## config.mk

```make
export PLATFORM = asap7
export DESIGN_NAME = draw_layers
export DESIGN_NICKNAME = d
export VERILOG_FILES = /design/src/rtl/draw_layers.sv
export SDC_FILE = /design/constraint.sdc
export NUM_CORES = 1
export LEC_CHECK = 0
export BUFFER_PORTS_ARGS = -buffer_cell BUFx2_ASAP7_75t_R
export CAP_MARGIN = 20
export CORE_MARGIN = 1
export CORE_UTILIZATION = 53
export CORNER = BC
export CTS_BUF_LIST = BUFx8_ASAP7_75t_R
export DETAILED_ROUTE_END_ITERATION = 7
export PLACE_DENSITY = 0.89
export SKIP_LAST_GASP = 1
export SLEW_MARGIN = 20
export SYNTH_ARGS = -nofsm -noshare
export SYNTH_HDL_FRONTEND = slang
export SYNTH_SLANG_ARGS = --single-unit
```

## constraint.sdc

```tcl
# times in ps, capacitances in fF
create_clock -name clock -period 150 [get_ports clock]
set_input_delay 15 -clock clock [delete_from_list [all_inputs] [get_ports clock]]
set_output_delay 15 -clock clock [all_outputs]
set_load 1 [all_outputs]
```

## src/rtl/draw_layers.sv

```systemverilog
// N-layer priority pixel compositor with a frame-counted screen-flash effect.
// Two registered stages: layer select, then blanking and flash substitution.
module draw_layers #(
    parameter int NLAYERS      = 4,
    parameter int CW           = 3,
    parameter int FLASH_PERIOD = 8,
    parameter int FLASH_BLINKS = 3,
    localparam int IDW         = (NLAYERS > 1) ? $clog2(NLAYERS) : 1
) (
    input  logic                      clock,
    input  logic                      reset,
    input  logic                      visible,
    input  logic                      frame_start,
    input  logic [NLAYERS-1:0]        layer_en,
    input  logic [NLAYERS*(CW+1)-1:0] in_layers,
    input  logic [CW-1:0]             bg_color,
    input  logic                      flash_req,
    input  logic [CW-1:0]             flash_color,
    output logic [CW-1:0]             o_rgb,
    output logic                      o_hit,
    output logic [IDW-1:0]            o_layer_id,
    output logic                      flash_active
);

    localparam int FCW = $clog2(FLASH_PERIOD + 1);
    localparam int BCW = $clog2(FLASH_BLINKS + 1);
    localparam logic [FCW-1:0] CNT_LAST = FCW'(FLASH_PERIOD - 1);
    localparam logic [BCW-1:0] BL_INIT  = BCW'(FLASH_BLINKS - 1);

    typedef enum logic [1:0] {
        ST_IDLE = 2'd0,
        ST_ON   = 2'd1,
        ST_OFF  = 2'd2
    } state_t;

    logic [CW-1:0]  w_color;
    logic           w_hit;
    logic [IDW-1:0] w_id;
    logic [CW-1:0]  r_s1_color;
    logic           r_s1_hit;
    logic [IDW-1:0] r_s1_id;
    logic           r_s1_vis;

    state_t         r_state;
    state_t         w_state_nxt;
    logic [FCW-1:0] r_frame_cnt;
    logic [FCW-1:0] w_frame_cnt_nxt;
    logic [BCW-1:0] r_blinks_left;
    logic [BCW-1:0] w_blinks_nxt;

    // Priority select: scan from lowest priority upward so layer 0 overrides last.
    always_comb begin
        w_hit   = 1'b0;
        w_id    = '0;
        w_color = bg_color;
        for (int i = NLAYERS - 1; i >= 0; i--) begin
            w_color = (in_layers[i*(CW+1)+CW] && layer_en[i]) ? in_layers[i*(CW+1) +: CW] : w_color;
            w_id    = (in_layers[i*(CW+1)+CW] && layer_en[i]) ? IDW'(i) : w_id;
            w_hit   = (in_layers[i*(CW+1)+CW] && layer_en[i]) ? 1'b1 : w_hit;
        end
    end

    // Stage 1 register: winning layer colour, hit flag, index and visibility.
    always_ff @(posedge clock) begin
        if (reset) begin
            r_s1_color <= '0;
            r_s1_hit   <= 1'b0;
            r_s1_id    <= '0;
            r_s1_vis   <= 1'b0;
        end else begin
            r_s1_color <= w_color;
            r_s1_hit   <= w_hit;
            r_s1_id    <= w_id;
            r_s1_vis   <= visible;
        end
    end

    // Flash sequencer next state; a request always restarts at the first ON frame.
    always_comb begin
        w_state_nxt     = r_state;
        w_frame_cnt_nxt = r_frame_cnt;
        w_blinks_nxt    = r_blinks_left;
        if (flash_req) begin
            w_state_nxt     = ST_ON;
            w_frame_cnt_nxt = '0;
            w_blinks_nxt    = BL_INIT;
        end else if (frame_start) begin
            case (r_state)
                ST_ON: begin
                    if (r_frame_cnt == CNT_LAST) begin
                        w_frame_cnt_nxt = '0;
                        w_state_nxt     = (r_blinks_left == '0) ? ST_IDLE : ST_OFF;
                    end else begin
                        w_frame_cnt_nxt = r_frame_cnt + FCW'(1);
                    end
                end
                ST_OFF: begin
                    if (r_frame_cnt == CNT_LAST) begin
                        w_frame_cnt_nxt = '0;
                        w_blinks_nxt    = r_blinks_left - BCW'(1);
                        w_state_nxt     = ST_ON;
                    end else begin
                        w_frame_cnt_nxt = r_frame_cnt + FCW'(1);
                    end
                end
                ST_IDLE: begin
                    w_state_nxt = ST_IDLE;
                end
                default: begin
                    w_state_nxt     = ST_IDLE;
                    w_frame_cnt_nxt = '0;
                    w_blinks_nxt    = '0;
                end
            endcase
        end else begin
            w_state_nxt = r_state;
        end
    end

    // Flash sequencer state, counters and the active flag that mirrors the state.
    always_ff @(posedge clock) begin
        if (reset) begin
            r_state       <= ST_IDLE;
            r_frame_cnt   <= '0;
            r_blinks_left <= '0;
            flash_active  <= 1'b0;
        end else begin
            r_state       <= w_state_nxt;
            r_frame_cnt   <= w_frame_cnt_nxt;
            r_blinks_left <= w_blinks_nxt;
            flash_active  <= (w_state_nxt != ST_IDLE);
        end
    end

    // Stage 2: blank outside the active area, otherwise overlay the flash colour.
    always_ff @(posedge clock) begin
        if (reset) begin
            o_rgb      <= '0;
            o_hit      <= 1'b0;
            o_layer_id <= '0;
        end else if (!r_s1_vis) begin
            o_rgb      <= '0;
            o_hit      <= 1'b0;
            o_layer_id <= '0;
        end else begin
            o_rgb      <= (r_state == ST_ON) ? flash_color : r_s1_color;
            o_hit      <= r_s1_hit;
            o_layer_id <= r_s1_id;
        end
    end

endmodule

```

==> results of run 1 <==
kinds of logic (layout without fill, tap and decap cells):
| kind of cell | count (synthesis) | after routing | share of synthesized area |
|---|---|---|---|
| buffers and inverters | 21 | 68 | 0.0678 |
| xor gates and xnor gates | 1 | 1 | 0.00994 |
| AOI/OAI and AO/OA | 26 | 26 | 0.204 |
| DFF | 22 | 22 | 0.397 |
| adders and majority gates | 1 | 1 | 0.00813 |
| and+or+nand+nor | 54 | 54 | 0.313 |
path summary, 6_finish.rpt:
kind           startpoint       endpoint  depth (start not counted)
min reg2reg    r_s1_id[1]  o_layer_id[1]                          1
min          in_layers[7]     r_s1_id[1]                          3
max reg2reg    r_state[1]   flash_active                          4
max            r_state[1]   flash_active                          4
cells in the mapped netlist (all sizes together):
| master | n |
|---|---|
| DFFHQN | 22 |
| INV | 18 |
| NAND2 | 11 |
| AND2 | 9 |
| NOR2 | 9 |
| AND3 | 8 |
| AO221 | 6 |
| OA211 | 6 |
| AND5 | 4 |
| OA21 | 4 |
| OR3 | 4 |
| AND4 | 3 |
| AO32 | 3 |
| BUF | 3 |
| OAI21 | 3 |
| OR2 | 3 |
| OR4 | 2 |
| AO21 | 1 |
| AOI211 | 1 |
| AOI21 | 1 |
| MAJ | 1 |
| NOR3 | 1 |
| OA31 | 1 |
| XNOR2 | 1 |
state kept, by name, summed over array words and instances (netlist names):
signal	flops
r_frame_cnt	4
r_s1_hit	1
o_hit	1
r_s1_id	2
r_s1_vis	1
r_state	2
r_s1_color	3
flash_active	1
r_blinks_left	2
o_layer_id	2
o_rgb	3
timing repair:
item,4_1_cts,5_1_grt
setup buffers,0,0
hold buffers,4,0
gates resized for setup,0,0
endpoints found under the hold margin,4,0
through the flow:
stage	setup WS [ps]	hold WS (ps)	power (mW)	std cells	cell area (µm²)
floorplan	3.93	17.2	0.301	125	16.1
global placement	7.36	28.9	0.329	204	20.2
detailed placement	5.45	29.1	0.331	204	20.2
CTS	11.0	0.229	0.517	212	21.2
global route	7.73	1.20	0.525	212	21.2
finish	9.99	0.362	0.515	212	21.2
final cells by class:
| cell class | count | area [µm²] |
|---|---|---|
| inverter | 18 | 0.787 |
| tap | 40 | 1.17 |
| fill | 140 | 8.27 |
| sequential | 22 | 6.42 |
| timing repair buffer | 46 | 3.48 |
| clock buffer | 4 | 0.700 |
| multi-input combinational | 82 | 8.63 |
power by group:
group          internal (mW)  switching, mW  leakage [nW]
sequential             0.233        0.00486          3.56
clock                  0.121         0.0679         0.609
combinational         0.0473         0.0415          8.72
critical path, stage by stage (launching register included):
cell                  delay, ps
DFFHQNx1_ASAP7_75t_R         47
BUFx6f_ASAP7_75t_R           19
AND5x1_ASAP7_75t_R           29
AO221x2_ASAP7_75t_R          26
OR4x1_ASAP7_75t_R            12
metal layers:
metal,global-route usage,wire length (µm),vias up
M3,0.150,153,82
M7,0,0,-
M6,0,0,0
M4,0.0288,33,16
M1,-,-,535
M5,0.0206,12,0
M2,0.134,105,642
==> parameters.txt, run 1 <==
Parameter                              Value

Timing
  Final critical-path share of the clock period    0.933
  Total Neg Setup Slack    0 ps
  Final number of max-transition violations    0
  RSZ-0062 raised after global routing    false
  Final critical path time including I/O delays and setup    between 100 and 150 ps
  Pin slew with the least headroom to its limit    about 41 ps
  Number of setup violations in the final report    0
  Slew Limit Headroom    0.872
  Fmax    7140 MHz
  Final hold vios    0
  Clock skew after layout    around 1.5 ps

Floorplanning
  Site row count    20
  Die Y-Extent    7.52 µm
  Initial core utilization    0.548
  Floorplan core area    just under 30 µm²
  Die ar.    56.5 µm²
  Top Ports    38
  Floorplan die width    around 7.5 µm

Placement
  Detail Placement HPWL    ~260 µm
  Number of I/O port buffers    37
  Final RePlAce weighted congestion    just over 0.5

Detailed routing
  Via density    6.01
  Post-route ant nets    0
  DR DRC count    0
  Final routed wirelength across all metal layers    305 µm
  WL/cell    between 1 and 1.5 µm
  Total vias in the final route    1275
  Detailed router's first-iteration violation count    62
  Iteration count of the initial detailed-routing pass    2

Yosys
  Cell area after technology mapping    approximately 16 µm²
  Count of distinct cell types in the synthesized netlist    28
  Synth Area per Inst    ~0.13 µm²
  Cell type with the highest aggregate area in the netlist    DFFHQNx1_ASAP7_75t_R
  Share of the yosys chip area belonging to registers    0.397
  Synthesized Nets    approximately 160
  Top-area cell type share of the netlist area    0.397
  Synth Instances    approximately 130
  Synth top area cells    DFFHQNx1_ASAP7_75t_R (40%), NAND2x1_ASAP7_75t_R (6.0%), AND2x2_ASAP7_75t_R (4.9%)
  Count of synthesis-stage warnings from yosys    1
  Number of synthesized register bits    22

Pwr
  Leakage    ~13 nW
  Worst vdd ir    18.4 mV
  Power density over cell area    about 24000 mW/mm²

CTS
  Clock tree sinks    22
  Total clock buffers created by CTS    3
  Root buffer cell    BUFx8_ASAP7_75t_R
  Worst-case clock buffer depth    2
  Clock tree from TritonCTS    done
  Number of levels the H-tree was split into    1
  Clock-pin transition on the worst setup and hold timing paths    12 ps
  Clock network latency to the later pin of the worst-skew pair    34 ps

Cells and area
  Number of nets in the finished design    ~200
  Commonest non-fill, non-tap cell in the layout    BUFx2_ASAP7_75t_R
  Ant. Diodes    0
  Commonest cells after routing, fill and taps aside    BUFx2_ASAP7_75t_R (41), DFFHQNx1_ASAP7_75t_R (22), INVx1_ASAP7_75t_R (18)
  Fraction of final layout cells with drive strength greater than 1    0.448
  Layout overhead on the synthesized area    31.3%
  Final core utilization    0.719

Critical path
  CP startpoint kind    flip-flop
  Required time at the endpoint of the critical path    178 ps
  Reg2reg setup slack    between 9 and 10 ps
  Worst-path fanout max    9
  Arrival time of data at the critical path endpoint    approximately 170 ps
  CP endpoint kind    flip-flop
  Type of the setup path with the least slack    flip-flop to flip-flop

Global routing
  Total routing usage reported by global routing    0.0688
  Remaining Overflow, GRT    0
  First-pass GRT wire length    532 µm
  Via count of the first global-routing pass    ~1300
  Pin count of the biggest net entering global routing    13

Min path
  Classification of the worst-slack hold path    input port to flip-flop

Outcome
  Status    completed

Flow run
  # Max-Cap Violations    0
Power figures use the tool's default switching activity.
==> run 2: changes to the inputs <==
- ABC_AREA: not set -> 1
- CORE_MARGIN: 1 -> not set
- CORE_UTILIZATION: 53 -> 54
- PLACE_DENSITY: 0.89 -> 0.9
==> run 2 against run 1 <==
Effect of this change:
- first-iteration DRC count shrank 90%
- synthesized area grew 7.6%
- wire length shrank 8.2%
- combinational power grew 7.5%
- clock skew shrank 0.14 ps
- maximum frequency shrank 0.57%
- critical path depth grew 1
- final cell count grew 9.4%
- clock-buffer cell count shrank 1
- critical path type unchanged
- largest power group unchanged
- highest routed layer unchanged
==> parameters.txt, run 2 <==
Parameter                              Value

Critical path
  Reg2Reg Launch Point    r_state[1]
  CP startpoint kind    flip-flop
  Required time at the endpoint of the critical path    178 ps (about the same)
  Type of the setup path with the least slack    flip-flop to flip-flop
  Worst-path fanout max    4 (-5)
  Worst Setup SP    r_state[1]
  Arrival time of data at the critical path endpoint    169 ps (about the same)
  CP endpoint kind    flip-flop

Timing
  Final critical-path share of the clock period    0.939 (+0.00534)
  Number of setup violations in the final report    0 (unchanged)
  Total Neg Setup Slack    0 ps (unchanged)
  RSZ-0062 raised after global routing    false
  Slew Limit Headroom    0.829 (-0.0428)
  Final hold vios    0 (unchanged)
  Final number of max-transition violations    0 (unchanged)
  Final critical path time including I/O delays and setup    141 ps (+0.802 ps)
  Clock skew after layout    1.32 ps (-0.140 ps)
  Pin slew with the least headroom to its limit    54.7 ps (+13.7 ps)
  Fmax    7100 MHz (-0.57%)

CTS
  Root buffer cell    BUFx8_ASAP7_75t_R
  Clock-pin transition on the worst setup and hold timing paths    12 ps (about the same)
  Clock tree sinks    22 (unchanged)
  Worst-case clock buffer depth    2 (unchanged)
  Total clock buffers created by CTS    3 (unchanged)
  Post-cts gate resize count    0 (unchanged)
  Clock network latency to the later pin of the worst-skew pair    34 ps (about the same)
  Count of buffers added by post-CTS timing repair for setup    0 (unchanged)
  Clock tree from TritonCTS    done
  Number of levels the H-tree was split into    1 (unchanged)

Detailed routing
  Post-route ant nets    0 (unchanged)
  Final routed wirelength across all metal layers    280 µm (-8.2%)
  Via density    5.34 (-11%)
  WL/cell    1.21 µm (-16%)
  Iteration count of the initial detailed-routing pass    2 (unchanged)
  Highest routed layer    M5
  M3 Routed Length    137 µm (-10%)
  Wire length on M2    97 µm (-7.6%)
  Total vias in the final route    1238 (-2.9%)
  M4 WL post-DR    26 µm (-21%)
  DR DRC count    0 (unchanged)
  Detailed router's first-iteration violation count    6 (-90%)

Placement
  Detail Placement HPWL    248 µm (-5.1%)
  Final RePlAce weighted congestion    0.502 (-2.9%)
  Total instance count after detailed placement    223 (+9.3%)
  Number of I/O port buffers    37 (unchanged)

Yosys
  Most common library cells after synthesis    INVx1_ASAP7_75t_R (27), NAND2x1_ASAP7_75t_R (23), DFFHQNx1_ASAP7_75t_R (22), AOI21x1_ASAP7_75t_R (11), NOR2x1_ASAP7_75t_R (9)
  Count of synthesis-stage warnings from yosys    1 (unchanged)
  Cell type with the highest aggregate area in the netlist    DFFHQNx1_ASAP7_75t_R
  Synth top area cells    DFFHQNx1_ASAP7_75t_R (37%), NAND2x1_ASAP7_75t_R (12%), AOI21x1_ASAP7_75t_R (7.4%)
  Top-area cell type share of the netlist area    0.369 (-0.0280)
  Number of synthesized register bits    22 (unchanged)
  Synth Area per Inst    0.121 µm² (-6.6%)
  Synth Instances    144 (+15%)
  Cell area after technology mapping    17.4 µm² (+7.6%)
  Share of the yosys chip area belonging to registers    0.369 (-0.0280)
  Count of distinct cell types in the synthesized netlist    22 (-21%)
  Share of flip-flops with an asynchronous set or reset    0 (unchanged)
  Most instantiated library cell after synthesis    INVx1_ASAP7_75t_R
  Most frequently used flop master after synthesis    DFFHQNx1_ASAP7_75t_R
  Synthesized Nets    175 (+12%)

Global routing
  Total routing usage reported by global routing    0.0673 (-0.00154)
  First-pass GRT wire length    513 µm (-3.6%)
  Via count of the first global-routing pass    1328 (+5.7%)
  Pin count of the biggest net entering global routing    14 (+1)
  Remaining Overflow, GRT    0 (unchanged)

Cells and area
  Fraction of final layout cells with drive strength greater than 1    0.438 (-0.0102)
  Ant. Diodes    0 (unchanged)
  Sequential cell area    6.42 µm² (unchanged)
  Number of nets in the finished design    224 (+9.8%)
  Total of fill cells in the finished design    164 (+17%)
  Regs by FF count    r_frame_cnt: 4 flops, o_rgb: 3 flops, r_s1_color: 3 flops
  Commonest cells after routing, fill and taps aside    BUFx2_ASAP7_75t_R (42), INVx1_ASAP7_75t_R (27), NAND2x1_ASAP7_75t_R (23)
  Area of the multi-input gates    9.11 µm² (+5.6%)
  Layout overhead on the synthesized area    28.5%
  Largest Register    r_frame_cnt
  Flip-flop count of the largest register after layout    4 (unchanged)
  Final cell count without fillers    232 (+9.4%)
  Commonest non-fill, non-tap cell in the layout    BUFx2_ASAP7_75t_R

Outcome
  Status    completed

Pwr
  Total power of the final layout    0.500 mW (-2.9%)
  Internal cell power    0.372 mW (-7.3%)
  Worst vdd ir    11.1 mV (-40%)
  Seq pwr share    0.476 (+0.014)
  Clock share of power    0.333 (-0.033)
  Switching part of the total    0.257 (+0.0351)
  Total net switching power    0.128 mW (+12%)
  Part of the total power dissipated in combinational logic    0.191 (+0.019)
  Power density over cell area    22400 mW/mm² (-7.8%)
  Leakage    13.3 nW (+2.9%)

Floorplanning
  Die Y-Extent    7.67 µm (+2.0%)
  Site row count    20 (unchanged)
  Floorplan core area    30.3 µm² (+3.0%)
  Top Ports    38 (unchanged)
  Die ar.    58.8 µm² (+4.1%)
  Floorplan die width    7.67 µm (+2.0%)
  Initial core utilization    0.573 (+0.0246)

Min path
  Classification of the worst-slack hold path    input port to flip-flop
  Hold path startpoint    flash_color[1]

Flow run
  # Max-Cap Violations    0 (unchanged)
run 2: changes by cell type in the layout (fill, tap and decap cells not counted), moves of 4 or more:
cell / previous run / this run
INVx2_ASAP7_75t_R: 0 / 6
NAND2x1_ASAP7_75t_R: 11 / 23
OR3x1_ASAP7_75t_R: 4 / 0
AND3x1_ASAP7_75t_R: 8 / 3
AOI21x1_ASAP7_75t_R: 1 / 11
NAND2x2_ASAP7_75t_R: 0 / 5
OAI21x1_ASAP7_75t_R: 3 / 7
INVx1_ASAP7_75t_R: 18 / 27
AO221x1_ASAP7_75t_R: 5 / 0
AND5x1_ASAP7_75t_R: 4 / 0
run 2: what timing repair did:
action	CTS	global route
hold buffers	5	0
hold endpoints to repair	6	0
setup endpoints to repair	0	0
run 2: cells by family (layout without fill, tap and decap cells):
family | count (synthesis) | after routing | share of synthesized area
buf+inv | 36 | 84 | 0.106
xor+xnor | 1 | 1 | 0.00924
compound gates | 31 | 31 | 0.203
simple gates | 54 | 54 | 0.312
flops | 22 | 22 | 0.369
run 2: cell type report:
| type | count | area share |
|---|---|---|
| Clock buffer | 3 | 0.0235 |
| Clock inverter | 1 | 0.00327 |
| Inverter | 35 | 0.0758 |
| Multi-Input combinational cell | 86 | 0.408 |
| Sequential cell | 22 | 0.288 |
| Tap cell | 40 | 0.0523 |
| Timing Repair Buffer | 45 | 0.149 |
run 2: final timing paths:
| kind | cells past startpoint | slack (ps) | to |
|---|---|---|---|
| hold reg to reg | 2 | 41 | o_layer_id[0] |
| setup reg to reg | 5 | 9 | r_frame_cnt[1] |
| hold / removal | 2 | 0.8 | o_rgb[1] |
| setup / recovery | 5 | 9 | r_frame_cnt[1] |
run 2: stage by stage:
stage | setup WS, ps | hold WS, ps | utilization | area (µm²)
CTS | 9.87 | 0.660 | 0.736 | 22.3
global route | 6.06 | 0.505 | 0.736 | 22.3
detailed placement | 5.22 | 29.2 | 0.704 | 21.3
global placement | 7.34 | 29.1 | 0.704 | 21.3
finish | 9.18 | 0.844 | 0.736 | 22.3
floorplan | 8.20 | 16.5 | - | 17.4
run 2: power by group through the flow:
stage               Sequential, mW  Clock [mW]  Combinational [mW]
finish                       0.238       0.167              0.0955
global route                 0.238       0.175               0.100
CTS                          0.238       0.168              0.0958
detailed placement           0.245           0              0.0923
global placement             0.245           0              0.0907
floorplan                    0.245           0              0.0642
run 2: critical path, cell delays in order (launching register included):
cell and delay [ps]:
DFFHQNx1_ASAP7_75t_R 57, INVx3_ASAP7_75t_R 15, OA21x2_ASAP7_75t_R 22, NAND2x1_ASAP7_75t_R 10, NAND2x1_ASAP7_75t_R 9, AND3x2_ASAP7_75t_R 20
run 2: per-layer routing:
metal  vias up  global-route usage
M7           -                   0
M6           0                   0
M5           0              0.0382
M4          18              0.0304
M3          59               0.137
M2         626               0.124
M1         535                   -
==> run 3: changes to the inputs <==
- BUFFER_PORTS_ARGS: -buffer_cell BUFx2_ASAP7_75t_R -> not set
- CORE_UTILIZATION: 54 -> 45
- DONT_BUFFER_PORTS: not set -> 1
- PLACE_DENSITY: 0.9 -> 0.69
==> run 3 against run 2 <==
Effect of this change:
- critical path depth increased by 3
- register-to-register slack hardly changed
- clock skew rose by 0.44 ps
- die area is 15% higher
- final cell count shrank 6.0%
- non-clock buffer count shrank 18
- sequential power about the same
- combinational power shrank 9.0%
- worst setup slack got worse by 1.5 ps
- core utilization is 16 points lower
- critical endpoint is now r_blinks_left[1]
==> parameters.txt, run 3 (synthesized netlist as in run 2, its figures left out) <==
Parameter                              Value

Global routing
  Via count of the first global-routing pass    1148 (-14%)
  First-pass GRT wire length    453 µm (-12%)
  Remaining Overflow, GRT    0 (unchanged)
  Pin count of the biggest net entering global routing    14 (unchanged)
  Total routing usage reported by global routing    0.0531 (-0.0142)

CTS
  Clock tree sinks    22 (unchanged)
  Clock tree from TritonCTS    done
  Clock-pin transition on the worst setup and hold timing paths    13 ps (about the same)
  Worst-case clock buffer depth    2 (unchanged)
  Count of buffers added by post-CTS timing repair for setup    0 (unchanged)
  Clock network latency to the later pin of the worst-skew pair    34 ps (about the same)
  Root buffer cell    BUFx8_ASAP7_75t_R
  Number of levels the H-tree was split into    1 (unchanged)
  Total clock buffers created by CTS    3 (unchanged)

Floorplanning
  Floorplan core area    36.6 µm² (+21%)
  Die Y-Extent    8.21 µm (+7.1%)
  Die ar.    67.4 µm² (+15%)
  Top Ports    38 (unchanged)
  Initial core utilization    0.475 (-0.0977)
  Floorplan die width    8.21 µm (+7.1%)
  Site row count    22 (+10%)

Cells and area
  Final core utilization    0.578 (-0.158)
  Layout overhead on the synthesized area    21.7%
  Commonest non-fill, non-tap cell in the layout    INVx1_ASAP7_75t_R
  Ant. Diodes    0 (unchanged)
  Total of fill cells in the finished design    203 (+24%)
  Fraction of final layout cells with drive strength greater than 1    0.385 (-0.0524)
  Sequential cell area    6.43 µm² (+0.23%)
  Regs by FF count    r_frame_cnt: 4 flops, o_rgb: 3 flops, r_s1_color: 3 flops
  Commonest cells after routing, fill and taps aside    INVx1_ASAP7_75t_R (27), BUFx2_ASAP7_75t_R (24), NAND2x1_ASAP7_75t_R (23)
  Number of nets in the finished design    206 (-8.0%)
  Largest Register    r_frame_cnt
  Area of the multi-input gates    9.11 µm² (unchanged)
  Flip-flop count of the largest register after layout    4 (unchanged)

Timing
  Slew Limit Headroom    0.881 (+0.0518)
  Number of setup violations in the final report    0 (unchanged)
  RSZ-0062 raised after global routing    false
  Min Hold Slack    0.799 ps (-0.0456 ps)
  Total Neg Setup Slack    0 ps (unchanged)
  Final hold vios    0 (unchanged)
  Final number of max-transition violations    0 (unchanged)
  Final critical-path share of the clock period    0.949 (+0.00995)
  Pin slew with the least headroom to its limit    38.1 ps (-16.6 ps)
  Clock skew after layout    1.76 ps (+0.443 ps)
  Final critical path time including I/O delays and setup    142 ps (+1.49 ps)
  Fmax    7030 MHz (-1.0%)

Pwr
  Total power of the final layout    0.492 mW (-1.6%)
  Leakage    12.5 nW (-5.8%)
  Worst vdd ir    6.90 mV (-38%)
  Power density over cell area    23300 mW/mm² (+3.9%)

Detailed routing
  WL/cell    1.22 µm (+0.72%)
  Total vias in the final route    1101 (-11%)
  Post-route ant nets    0 (unchanged)
  Final routed wirelength across all metal layers    265 µm (-5.4%)
  Iteration count of the initial detailed-routing pass    2 (unchanged)
  Via density    5.05 (-5.4%)
  DR DRC count    0 (unchanged)
  Detailed router's first-iteration violation count    20 (+14)

Critical path
  Worst-path fanout max    5 (+1)
  CP startpoint kind    flip-flop
  CP endpoint kind    flip-flop
  Type of the setup path with the least slack    flip-flop to flip-flop
  Reg2Reg Launch Point    r_state[0]
  Arrival time of data at the critical path endpoint    174 ps (+6 ps)
  Worst Setup SP    r_state[0]
  Required time at the endpoint of the critical path    182 ps (+4 ps)

Placement
  Number of I/O port buffers    0 (-100%)
  Final RePlAce weighted congestion    0.527 (+4.9%)
  Detail Placement HPWL    225 µm (-9.2%)

Outcome
  Status    completed

Min path
  Classification of the worst-slack hold path    input port to flip-flop
  Hold path startpoint    reset

Flow run
  # Max-Cap Violations    0 (unchanged)
-- run 3: cell types whose count changed in the layout (fill, tap and decap cells not counted) --
cell                  change
BUFx2_ASAP7_75t_R        -18
DFFHQNx1_ASAP7_75t_R      -1
DFFHQNx2_ASAP7_75t_R      +1
-- run 3: worst max-delay path, stage by stage (launching register included) --
cell and delay, ps:
DFFHQNx1_ASAP7_75t_R 46, INVx4_ASAP7_75t_R 12, NOR2x2_ASAP7_75t_R 10, OAI21x1_ASAP7_75t_R 15, NAND2x2_ASAP7_75t_R 16, INVx2_ASAP7_75t_R 7
NAND2x1_ASAP7_75t_R 9, AOI21x1_ASAP7_75t_R 8, BUFx2_ASAP7_75t_R 15
-- run 3: worst paths after layout --
kind | end | slack [ps] | cells past startpoint
setup / recovery | r_blinks_left[1] | 8 | 8
hold / removal | r_state[0] | 0.8 | 2
setup reg to reg | r_blinks_left[1] | 8 | 8
hold reg to reg | o_layer_id[1] | 41 | 2
-- run 3: layer usage --
layer / vias up / track usage / wire length (µm)
M1: 499 / - / -
M2: 537 / 0.102 / 99
M3: 46 / 0.103 / 121
M4: 19 / 0.0203 / 22
M5: 0 / 0.0374 / 21
M6: 0 / 0 / 0
M7: - / 0 / 0
-- run 3: report_power, final --
| part | internal [mW] | leakage [nW] | switching [mW] |
|---|---|---|---|
| logic | 0.0397 | 8.38 | 0.0471 |
| registers | 0.233 | 3.61 | 0.00533 |
| clock network | 0.0943 | 0.506 | 0.0731 |
| total | 0.367 | 12.5 | 0.125 |
-- run 3: layout make-up --
| type | count | share of cell area |
|---|---|---|
| clock buffers | 3 | 0.0248 |
| clock inverters | 1 | 0.00345 |
| inverters | 35 | 0.0801 |
| multi-input cells | 86 | 0.431 |
| flip-flops and latches | 22 | 0.304 |
| well taps | 44 | 0.0607 |
| repair buffers | 27 | 0.0952 |
-- run 3: metrics by stage --
stage | instance area, µm² | cells | worst slack [ps]
after floorplan | 17.4 | 144 | 8.20
after global placement | 18.8 | 190 | 7.24
after detailed placement | 18.8 | 190 | 5.80
after CTS | 21.1 | 218 | 4.19
after global routing | 21.1 | 218 | 3.29
final | 21.1 | 218 | 7.69
-- run 3: repair_timing --
item	4_1_cts	5_1_grt
hold endpoints to repair	19	0
hold buffers	24	0
resized for setup	0	1
setup endpoints to repair	0	1
